[config.mk]
export PLATFORM = asap7
export DESIGN_NAME = wdt_core
export DESIGN_NICKNAME = d
export VERILOG_FILES = /design/src/rtl/wdt_pkg.sv /design/src/rtl/wdt_presc.sv /design/src/rtl/wdt_core.sv
export SDC_FILE = /design/constraint.sdc
export NUM_CORES = 1
export LEC_CHECK = 0
export ABC_CLOCK_PERIOD_IN_PS = 580
export CAP_MARGIN = 25
export CORE_ASPECT_RATIO = 0.9
export CORE_MARGIN = 1.2
export CORE_UTILIZATION = 68
export CORNER = TC
export CTS_CLUSTER_DIAMETER = 40
export DETAILED_ROUTE_END_ITERATION = 10
export DONT_BUFFER_PORTS = 1
export GPL_TIMING_DRIVEN = 0
export PLACE_DENSITY = 0.93
export SYNTH_ARGS = -nofsm -noshare
export SYNTH_HDL_FRONTEND = slang
export SYNTH_SLANG_ARGS = --single-unit
[constraint.sdc]
# times in ps, capacitances in fF
create_clock -name clk_i -period 580 [get_ports clk_i]
set_input_delay 0 -clock clk_i [delete_from_list [all_inputs] [get_ports clk_i]]
set_output_delay 0 -clock clk_i [all_outputs]
set_load 0.5 [all_outputs]
[src/rtl/wdt_pkg.sv]
// Watchdog shared types and default widths. WARN exists only when WDT_WARN_IRQ_EN is defined.
// Latency: n/a (types only); backpressure: none.
package wdt_pkg;

  localparam int CNT_WIDTH = 32;
  localparam int PSC_WIDTH = 16;
  localparam int RST_PULSE = 16;

  typedef enum logic [1:0] {
    IDLE  = 2'd0,
    COUNT = 2'd1,
    RESET = 2'd2
`ifdef WDT_WARN_IRQ_EN
    ,
    WARN  = 2'd3
`endif
  } wdt_state_e;

endpackage

[src/rtl/wdt_presc.sv]
// Tick prescaler: one tick_o every div_i+1 enabled cycles; clr_i restarts the phase.
// Latency: tick_o is combinational from the phase register; backpressure: none.
module wdt_presc #(
  parameter int W = 16
) (
  input  logic         clk_i,
  input  logic         rst_i,
  input  logic         clr_i,
  input  logic         en_i,
  input  logic [W-1:0] div_i,
  output logic         tick_o
);

  logic [W-1:0] phase;

  assign tick_o = en_i && (phase == div_i);

  always_ff @(posedge clk_i) begin
    if (rst_i || clr_i) begin
      phase <= '0;
    end else if (en_i) begin
      phase <= tick_o ? '0 : phase + W'(1);
    end
  end

endmodule

[src/rtl/wdt_core.sv]
// Watchdog timer: prescaled down-counter, reset-request pulse, sticky flag; WARN/irq under WDT_WARN_IRQ_EN.
// Latency: outputs registered, reset request lags RESET entry by one cycle; backpressure: none.
module wdt_core #(
  parameter int CNT_WIDTH = wdt_pkg::CNT_WIDTH,
  parameter int PSC_WIDTH = wdt_pkg::PSC_WIDTH,
  parameter int RST_PULSE = wdt_pkg::RST_PULSE
) (
  input  logic                 clk_i,
  input  logic                 rst_i,
  input  logic                 en_i,
  input  logic [PSC_WIDTH-1:0] psc_i,
  input  logic [CNT_WIDTH-1:0] tmo_i,
  input  logic [CNT_WIDTH-1:0] warn_i,
  input  logic                 feed_i,
  input  logic                 flag_clr_i,
  output logic                 wdt_rst_n_o,
  output logic                 irq_o,
  output logic                 rst_flag_o,
  output logic [CNT_WIDTH-1:0] cnt_o
);
  import wdt_pkg::*;

  localparam int PW = (RST_PULSE > 1) ? $clog2(RST_PULSE) : 1;

  wdt_state_e           state, state_n;
  logic [CNT_WIDTH-1:0] cnt, cnt_n;
  logic [PW-1:0]        pulse, pulse_n;
  logic                 tick, presc_clr, active;

`ifdef WDT_WARN_IRQ_EN
  logic irq_q;
  assign active = (state == COUNT) || (state == WARN);
  assign irq_o  = irq_q;
`else
  logic unused_warn;
  assign active      = (state == COUNT);
  assign irq_o       = 1'b0;
  assign unused_warn = ^warn_i;
`endif

  assign cnt_o = cnt;

  wdt_presc #(.W(PSC_WIDTH)) u_presc (
    .clk_i  (clk_i),
    .rst_i  (rst_i),
    .clr_i  (presc_clr),
    .en_i   (active),
    .div_i  (psc_i),
    .tick_o (tick)
  );

  always_comb begin
    state_n   = state;
    cnt_n     = cnt;
    pulse_n   = pulse;
    presc_clr = 1'b0;
    unique case (state)
      IDLE: begin
        if (en_i) begin
          cnt_n     = tmo_i;
          presc_clr = 1'b1;
          state_n   = COUNT;
        end
      end
      RESET: begin
        if (pulse == PW'(RST_PULSE - 1)) begin
          pulse_n = '0;
          if (en_i) begin
            cnt_n     = tmo_i;
            presc_clr = 1'b1;
            state_n   = COUNT;
          end else begin
            state_n = IDLE;
          end
        end else begin
          pulse_n = pulse + PW'(1);
        end
      end
      default: begin
        // Disable beats feed, feed beats an expiring tick.
        if (!en_i) begin
          state_n = IDLE;
        end else if (feed_i) begin
          cnt_n     = tmo_i;
          presc_clr = 1'b1;
          state_n   = COUNT;
        end else if (tick) begin
          if (cnt == '0) begin
            state_n = RESET;
            pulse_n = '0;
          end else begin
            cnt_n = cnt - CNT_WIDTH'(1);
`ifdef WDT_WARN_IRQ_EN
            if ((state == COUNT) && (cnt_n <= warn_i)) state_n = WARN;
`endif
          end
        end
      end
    endcase
  end

  always_ff @(posedge clk_i) begin
    if (rst_i) begin
      state       <= IDLE;
      cnt         <= '0;
      pulse       <= '0;
      wdt_rst_n_o <= 1'b1;
      rst_flag_o  <= 1'b0;
`ifdef WDT_WARN_IRQ_EN
      irq_q       <= 1'b0;
`endif
    end else begin
      state       <= state_n;
      cnt         <= cnt_n;
      pulse       <= pulse_n;
      wdt_rst_n_o <= (state != RESET);
`ifdef WDT_WARN_IRQ_EN
      irq_q       <= (state_n == WARN);
`endif
      if ((state_n == RESET) && (state != RESET)) begin
        rst_flag_o <= 1'b1;
      end else if (flag_clr_i) begin
        rst_flag_o <= 1'b0;
      end
    end
  end

endmodule
==> results of run 1 <==
cell type report:
type | count | area (sq um) | area share (%)
flip-flops and latches | 56 | 16.3 | 25.8
inverters | 52 | 2.27 | 3.59
tie cells | 1 | 0.0437 | 0.0690
well taps | 60 | 1.75 | 2.76
multi-input cells | 307 | 32.6 | 51.5
clock buffers | 8 | 0.889 | 1.40
plain buffers | 27 | 2.11 | 3.34
repair buffers | 101 | 7.36 | 11.6
routing by layer:
layer	global-route usage [%]	wire length, microns
M7	0	0
M6	0	0
M5	4.07	72
M4	4.31	243
M3	28.7	705
M2	30.5	442
final timing paths:
check / start / slack, ps / end / cells after the start
worst min-delay path: tmo_i[4] / -0.8 / cnt_o[4]$_SDFFE_PP0P_ / 5
worst max-delay path: cnt_o[0]$_SDFFE_PP0P_ / 190 / cnt_o[27]$_SDFFE_PP0P_ / 10
worst max register to register: cnt_o[0]$_SDFFE_PP0P_ / 190 / cnt_o[27]$_SDFFE_PP0P_ / 10
worst min register to register: cnt_o[13]$_SDFFE_PP0P_ / 66 / cnt_o[13]$_SDFFE_PP0P_ / 1
cell families after synthesis:
family / Yosys count
and+or+nand+nor: 188
AOI/OAI and AO/OA: 105
buffers and inverters: 79
DFF: 56
xor gates and xnor gates: 14
other: 1
stage by stage:
step,worst slack (ps),total power (uW)
after floorplan,241,180
after global placement,229,186
after detailed placement,224,187
after CTS,205,257
after global routing,187,267
final,190,262
critical path, cell delays in order, from the launching register on:
cell	delay [ps]
DFFHQNx1	62
BUFx3	29
AND4x1	43
BUFx3	31
AND5x1	50
AND4x1	47
AND4x1	35
AO21x1	17
BUFx2	17
AO32x1	25
BUFx2	20
Yosys cell counts (2+ instances only):
cell,instances,area share (%)
INVx1,52,4.3
OAI21x1,6,1.3
BUFx2,21,2.9
OR2x2,11,1.8
AND5x1,8,1.7
OR3x1,15,2.5
OA21x2,16,3.1
AND3x1,38,6.2
AO33x2,2,0.55
AOI221x1,6,2.3
AOI21x1,7,1.5
NAND2x1,36,5.9
AO21x1,33,5.4
AND4x1,25,4.8
AO32x1,20,4.4
AO31x2,2,0.87
OA211x2,7,1.5
XOR2x2,13,3.9
OR5x1,2,0.44
DFFHQNx1,56,31
AOI211x1,2,0.66
NAND3x1,12,3.6
BUFx3,5,0.82
AND2x2,25,4.1
OR4x1,4,0.76
NOR2x1,10,1.6
layout by cell type, fill, tap and decap left out, types with 2 or more instances in the layout:
cell	count
AND2x2	25
AND3x1	38
AND4x1	25
AND5x1	8
AO21x1	33
AO31x2	2
AO32x1	20
AO33x2	2
AOI211x1	2
AOI21x1	7
AOI221x1	6
BUFx10	2
BUFx2	127
BUFx3	5
DFFHQNx1	56
INVx1	52
NAND2x1	36
NAND3x1	12
NOR2x1	10
OA211x2	7
OA21x2	16
OAI21x1	6
OR2x2	11
OR3x1	15
OR4x1	4
OR5x1	2
XOR2x2	13
report_power, final:
group          total, uW  switching [uW]  leakage, uW  internal [uW]
Clock               64.2            37.7      0.00109           26.4
Combinational       72.3            36.1       0.0397           36.2
Sequential           126            6.03       0.0125            120
what timing repair did:
item / CTS / global route
setup buffers: 0 / 0
hold endpoints to repair: 39 / 3
hold buffers: 98 / 3
sequential cells by signal (all words and copies together) (netlist names):
| signal | flops |
|---|---|
| cnt_o | 32 |
| u_presc.phase | 16 |
| pulse | 4 |
| state | 2 |
| rst_flag_o | 1 |
| wdt_rst_n_o | 1 |
==> flow_summary.toml, run 1 <==
[status]
status = "complete, but fails checks"
violations = "hold timing"

[clock_network]
cts.sinks = 56
clkSlewWorstSetupHoldPaths_ps = 57
clock_latency_ps = 64
h-tree-depth = 2
post_cts_resized = 0
root_buffer = "BUFx2"
clk_path_buf_depth = 2
cts_tree = "built"
cts-buffers-inserted = 5

[synthesis]
synthAdderAreaFrac_pct = 0
synth_area_per_cell_sq_um = 0.120
synth_comb_area_leader = "simple AND/OR/NAND/NOR gates"
syn_area_sq_um = 53.4
ys_seq_area_share_pct = 30.6
yosys.area_share.simple_pct = 34.2
synth_ff_type = "DFFHQNx1"
synth_warnings = 1
async_flop_share_pct = 0
synth_compound_area_share_pct = 22.7
postSynthNetCount = 528
syn_inst = 443
yosys_register_bits = 56
synth_xor_area_share_pct = 4.21
synth.distinct_cells = 35

[power]
vdd_drop_max_v = 0.00137
power.density_nw_per_um2 = 4140
power_leakage_uw = 0.0533

[layout]
utilization_pct = 84.2
drive_gt1_share_pct = 39.3
area_delta_synth_final_pct = 18.7
final_area_sq_um = 63.4
fill_cells = 318
nNetsFinal = 636
antenna_cells = 0
instances_no_fill = 612

[grt]
grt_max_degree = 17
grt_overflow = 0
grt_pass1_vias = 4617
grt_usage_pct = 14.0
grt_pass1_wl_microns = 2260

[die]
core_sq_um = 75.2
die_h_microns = 10.8
row_count = 30
start_util_pct = 70.9
die_x_microns = 11.7
ios = 120
die_area_sq_um = 127

[sta]
skew_ps = 10.2
final-hold-violation-count = 2
hold_slack_ps = -0.843
fin_crit_sh_pct = 67.2
rsz0062_at_grt = "no"
min_period_ps = 390
fin_tns_setup_ps = 0
tightest_slew_ps = 85.2
final_max_slew_viol_count = 0
slew_headroom_pct = 73.4
max_freq_ghz = 2.56
setup_violations = 0

[route]
drt-initial-drc-count = 177
drcViolationCount = 0
ant_nets = 0
routed_wl_microns = 1460
wl_per_cell_microns = 2.39
vias = 4982
via_per_inst = 8.14
first_pass_iters = 4

[place]
placed_cell_area_sq_um = 55.1
place_congestion = 0.587
place_hpwl_microns = 940
io_buffer_count = 0
placedCellCount = 503

[hold_path]
hold_path_class = "input port to flip-flop"

[flow_run]
cap_viol_max_count = 0

[critical_path]
crit_required_ps = 631
worst_setup_path_start_kind = "flip-flop"
critical_path_arrival_ps = 441
worst_setup_path_end_kind = "flip-flop"
path_max_fanout = 10
critical_path_class = "flip-flop to flip-flop"
Note: power is estimated with default switching activity, not from simulation.
==> inputs of run 2 (changes only) <==
Settings changed: ABC_CLOCK_PERIOD_IN_PS 580 to 407, CORE_UTILIZATION 68 to 64, PLACE_DENSITY 0.93 to 0.88.
Clock period 580 ps to 407 ps, I/O delays scaled along.
==> run 2 against run 1 <==
  * The flow now finishes without violations
  * Combinational power grew 42%
  * Largest power group unchanged
  * Clock power grew 13%
  * Largest cell class unchanged
  * Cell count grew 0.65%
  * Routed wire length shrank 0.21%
  * Flip-flop and latch count is the same
  * Clock skew shrank 2.5 ps
  * Power grew 36%
  * Sequential share of layout area is essentially flat
  * Die area grew 4.9%
==> flow_summary.toml, run 2 (synthesis results as in run 1) <==
[route]
routed_wl_microns = 1460
first_pass_iters = 4
drt-initial-drc-count = 180
via_per_inst = 8.03
wl_per_cell_microns = 2.37
drcViolationCount = 0
vias = 4947
ant_nets = 0

[critical_path]
critical_path_class = "flip-flop to flip-flop"
reg2reg_depth = 10
crit_required_ps = 459
r2r_slack_ps = 27
critical_path_arrival_ps = 432
worst_setup_path_end_kind = "flip-flop"
worstReg2RegEnd = "cnt_o[27]$_SDFFE_PP0P_"
worst_setup_path_start_kind = "flip-flop"
timing.rr.start = "cnt_o[0]$_SDFFE_PP0P_"
path_max_fanout = 10

[status]
status = "finished, final reports clean"

[die]
row_count = 31
die_area_sq_um = 133
start_util_pct = 66.7
die_h_microns = 11.1
die_x_microns = 12.0
ios = 120
core_sq_um = 80.0

[layout]
largest_reg_flops = 32
instances_no_fill = 616
utilization_pct = 79.2
area_delta_synth_final_pct = 18.7
nNetsFinal = 639
fill_cells = 343
antenna_cells = 0
final_common_cell = "BUFx2"
layout_common_cells = "BUFx2 (130), DFFHQNx1 (56), INVx1 (52), AND3x1 (38), NAND2x1 (36)"
drive_gt1_share_pct = 39.5

[sta]
final_max_slew_viol_count = 0
tightest_slew_ps = 81.5
final-hold-violation-count = 0
rsz0062_at_grt = "no"
min_period_ps = 380
skew_ps = 7.71
max_freq_ghz = 2.63
fin_crit_sh_pct = 93.3
hold_slack_ps = 1.40
fin_tns_setup_ps = 0
setup_violations = 0
slew_headroom_pct = 74.5

[power]
vdd_drop_max_v = 0.00193
p_clk_share_pct = 20.5
power_leakage_uw = 0.0530
p_sw_share_pct = 31.3
p_sw_uw = 111
combPwrFrac_pct = 29.1
power.density_nw_per_um2 = 5610
seqPwrFrac_pct = 50.5
intPower_uw = 244

[place]
placedCellCount = 505
place_hpwl_microns = 983
io_buffer_count = 0
place_congestion = 0.587

[clock_network]
h-tree-depth = 2
clkSlewWorstSetupHoldPaths_ps = 50
post_cts_resized = 0
post-cts-setup-buffer-count = 0
cts-buffers-inserted = 5
root_buffer = "BUFx2"
cts_tree = "built"
hold_buffers = 99
cts.sinks = 56
clk_path_buf_depth = 2
clock_latency_ps = 62

[grt]
grt_pass1_vias = 4577
grt_max_degree = 16
grt_overflow = 0
grt_usage_pct = 12.9
grt_pass1_wl_microns = 2250

[hold_path]
min-delay-start = "flag_clr_i"
whs_endpoint = "rst_flag_o$_SDFFE_PP0P_"
whs_path_depth = 6
hold_path_class = "input port to flip-flop"

[flow_run]
cap_viol_max_count = 0
[run 2: cell types whose count changed in the layout (fill, tap and decap cells not counted), sizes merged]
| cell | change |
|---|---|
| BUF | +2 |
[run 2: final cells by class]
type / instances / area (sq um) / share of cell area [%]
sequential: 56 / 16.3 / 25.8
timing repair buffer: 104 / 7.58 / 12.0
inverter: 52 / 2.27 / 3.59
multi-input combinational: 307 / 32.6 / 51.5
clock buffer: 7 / 0.598 / 0.943
tie: 1 / 0.0437 / 0.0690
tap: 62 / 1.81 / 2.85
buffer: 27 / 2.11 / 3.34
[run 2: per-layer routing]
layer	wire (microns)	GRT usage (%)	vias up
M7	0	0	-
M2	434	27.4	2476
M4	260	5.93	101
M5	79	3.91	0
M1	-	-	1805
M3	684	25.8	565
M6	0	0	0
[run 2: power groups by stage]
stage / clock network, uW / registers (uW) / logic (uW)
floorplan: 0 / 185 / 70.9
global placement: 0 / 186 / 79.2
detailed placement: 0 / 186 / 80.3
CTS: 71.9 / 179 / 99.4
global route: 77.2 / 180 / 106
finish: 72.8 / 179 / 103
[run 2: worst max-delay path: stages, from the launching register on]
cell	delay [ps]
DFFHQNx1	58
BUFx3	28
AND4x1	41
BUFx3	31
AND5x1	50
AND4x1	48
AND4x1	35
AO21x1	17
BUFx2	17
AO32x1	25
BUFx2	19
[run 2: how the worst max path moves through the flow]
| stage | slack, ps | start | endpoint |
|---|---|---|---|
| after floorplan | 68 | u_presc.phase[0]$_SDFFE_PP0P_ | u_presc.phase[15]$_SDFFE_PP0P_ |
| after global placement | 55 | u_presc.phase[0]$_SDFFE_PP0P_ | u_presc.phase[15]$_SDFFE_PP0P_ |
| after detailed placement | 51 | u_presc.phase[0]$_SDFFE_PP0P_ | u_presc.phase[15]$_SDFFE_PP0P_ |
| after CTS | 34 | cnt_o[0]$_SDFFE_PP0P_ | cnt_o[27]$_SDFFE_PP0P_ |
| after global routing | 22 | cnt_o[8]$_SDFFE_PP0P_ | cnt_o[18]$_SDFFE_PP0P_ |
| final | 27 | cnt_o[0]$_SDFFE_PP0P_ | cnt_o[27]$_SDFFE_PP0P_ |
[run 2: per-stage QoR]
step                      total power, uW  area [sq um]  setup WS, ps
after detailed placement              267          55.2          50.7
after global placement                265          55.2          54.6
after floorplan                       256          53.4          67.7
after CTS                             350          63.0          34.5
after global routing                  363          63.4          21.7
final                                 356          63.4          27.2
==> inputs of run 3 (changes only) <==
Settings changed: CORE_MARGIN 1.2 to 2, REMOVE_ABC_BUFFERS set to 1.
==> run 3 against run 2 <==
  * Routed wire length decreased by 7.4%
  * Largest cell class unchanged
  * Flip-flop and latch count unchanged
  * Critical endpoint is now cnt_o[2]$_SDFFE_PP0P_
  * Sequential power about the same
  * Fmax decreased by 3.3%
  * Worst setup slack got worse by 13 ps
  * Cell count decreased by 5.5%
  * Power decreased by 2.5%
  * Count of clock-buffer cells in the layout increased by 1
==> flow_summary.toml, run 3 (synthesis results as in run 1) <==
[clock_network]
cts-buffers-inserted = 5
clock_latency_ps = 62
root_buffer = "BUFx2"
cts_tree = "built"
h-tree-depth = 2
clkSlewWorstSetupHoldPaths_ps = 51
clk_path_buf_depth = 2
cts.sinks = 56
post-cts-setup-buffer-count = 0

[route]
routed_wl_microns = 1350
wl_per_cell_microns = 2.32
drcViolationCount = 0
first_pass_iters = 4
ant_nets = 0
vias = 4630
via_per_inst = 7.96
drt-initial-drc-count = 121

[critical_path]
worst_setup_path_start_kind = "flip-flop"
crit_required_ps = 468
timing.rr.start = "cnt_o[0]$_SDFFE_PP0P_"
worst_setup_path_end_kind = "flip-flop"
critical_path_class = "flip-flop to flip-flop"
path_max_fanout = 14
worstReg2RegEnd = "cnt_o[2]$_SDFFE_PP0P_"
critical_path_arrival_ps = 454
reg2reg_depth = 6
r2r_slack_ps = 14

[flow_run]
cap_viol_max_count = 0

[die]
die_area_sq_um = 173
die_x_microns = 13.6
row_count = 31
core_sq_um = 80.0
die_h_microns = 12.7
ios = 120
start_util_pct = 66.7

[power]
combPwrFrac_pct = 27.0
p_total_uw = 347
p_sw_share_pct = 31.0
power_leakage_uw = 0.0492
vdd_drop_max_v = 0.00210
p_sw_uw = 107
seqPwrFrac_pct = 52.0
intPower_uw = 239
p_clk_share_pct = 21.0
power.density_nw_per_um2 = 5690

[layout]
largest_reg_flops = 32
drive_gt1_share_pct = 36.2
antenna_cells = 0
final_common_cell = "BUFx2"
final_area_sq_um = 61.0
layout_common_cells = "BUFx2 (102), DFFHQNx1 (56), INVx1 (52), AND3x1 (38), NAND2x1 (36)"
nNetsFinal = 604
fill_cells = 368
instances_no_fill = 582
area_delta_synth_final_pct = 14.2

[sta]
rsz0062_at_grt = "no"
final-hold-violation-count = 0
tightest_slew_ps = 170
max_freq_ghz = 2.55
fin_crit_sh_pct = 96.5
slew_headroom_pct = 47.0
final_max_slew_viol_count = 0
setup_violations = 0
skew_ps = 7.30
fin_tns_setup_ps = 0
min_period_ps = 393

[grt]
use_m2_pct = 19.7
grt_usage_pct = 9.21
grt_max_degree = 48
grt_overflow = 0
grt_pass1_wl_microns = 2120
grt_pass1_vias = 4280
grtUsagem3_pct = 18.4
grt-busiest-layer = "M2"
m4_usage_pct = 3.89

[status]
status = "finished, final reports clean"

[place]
place_hpwl_microns = 881
placed_cell_area_sq_um = 53.1
io_buffer_count = 0
place_congestion = 0.572
placedCellCount = 478

[hold_path]
hold_path_class = "input port to flip-flop"
whs_endpoint = "cnt_o[28]$_SDFFE_PP0P_"
whs_path_depth = 6
min-delay-start = "tmo_i[28]"
run 3: cell count changes in the layout (fill, tap and decap cells not counted), sizes merged:
cell,delta
AO31,+1
BUF,-35
run 3: final cells by class:
| cell class | instances | area [sq um] | share of cell area (%) |
|---|---|---|---|
| multi-input cells | 308 | 33.0 | 54.1 |
| tie cells | 1 | 0.0437 | 0.0717 |
| inverters | 52 | 2.27 | 3.73 |
| clock buffers | 8 | 0.627 | 1.03 |
| repair buffers | 95 | 6.93 | 11.4 |
| flip-flops and latches | 56 | 16.3 | 26.8 |
| well taps | 62 | 1.81 | 2.97 |
run 3: timing repair:
item / 4_1_cts / 5_1_grt
endpoints found under the setup margin: 23 / 22
gates resized for setup: 1 / 3
pin swaps: 0 / 0
hold buffers: 95 / 0
hold endpoints to repair: 42 / 0
gates cloned: 1 / 0
run 3: worst max path at each step:
| stage | start | end | slack (ps) |
|---|---|---|---|
| floorplan | cnt_o[0]$_SDFFE_PP0P_ | cnt_o[14]$_SDFFE_PP0P_ | 29 |
| global placement | cnt_o[0]$_SDFFE_PP0P_ | cnt_o[14]$_SDFFE_PP0P_ | -10 |
| detailed placement | cnt_o[0]$_SDFFE_PP0P_ | cnt_o[14]$_SDFFE_PP0P_ | -12 |
| CTS | cnt_o[0]$_SDFFE_PP0P_ | cnt_o[2]$_SDFFE_PP0P_ | 7 |
| global route | cnt_o[0]$_SDFFE_PP0P_ | cnt_o[25]$_SDFFE_PP0P_ | 6 |
| finish | cnt_o[0]$_SDFFE_PP0P_ | cnt_o[2]$_SDFFE_PP0P_ | 14 |
run 3: worst max-delay path, cell delays in order, from the launching register on:
cell      delay, ps
DFFHQNx1         92
AND4x2           66
AND5x2           60
NAND2x1          23
AO31x2           51
AND3x1           50
AO32x1           43
run 3: power groups by stage:
stage	sequential, uW	clock, uW	combinational [uW]
2_1_floorplan	186	0	64.0
3_3_place_gp	187	0	71.0
3_5_place_dp	188	0	72.4
4_1_cts	180	72.7	91.4
5_1_grt	181	76.6	97.4
6_report	180	72.9	93.5
run 3: stage by stage:
stage               utilization [%]  hold slack (ps)  worst slack (ps)
finish                         76.2             1.20              14.1
global route                   76.2             1.39              6.30
CTS                            76.1            0.457              6.74
detailed placement             66.3            -1.70             -12.5
global placement               66.3            -1.60             -9.85
floorplan                         -            -5.29              29.5
run 3: routing by layer:
metal	up-vias	wire length, microns	part of all wire (%)
M1	1739	-	-
M2	2412	425	31
M3	408	651	48
M4	71	205	15
M5	0	68	5.0
M6	0	0	0
M7	-	0	0
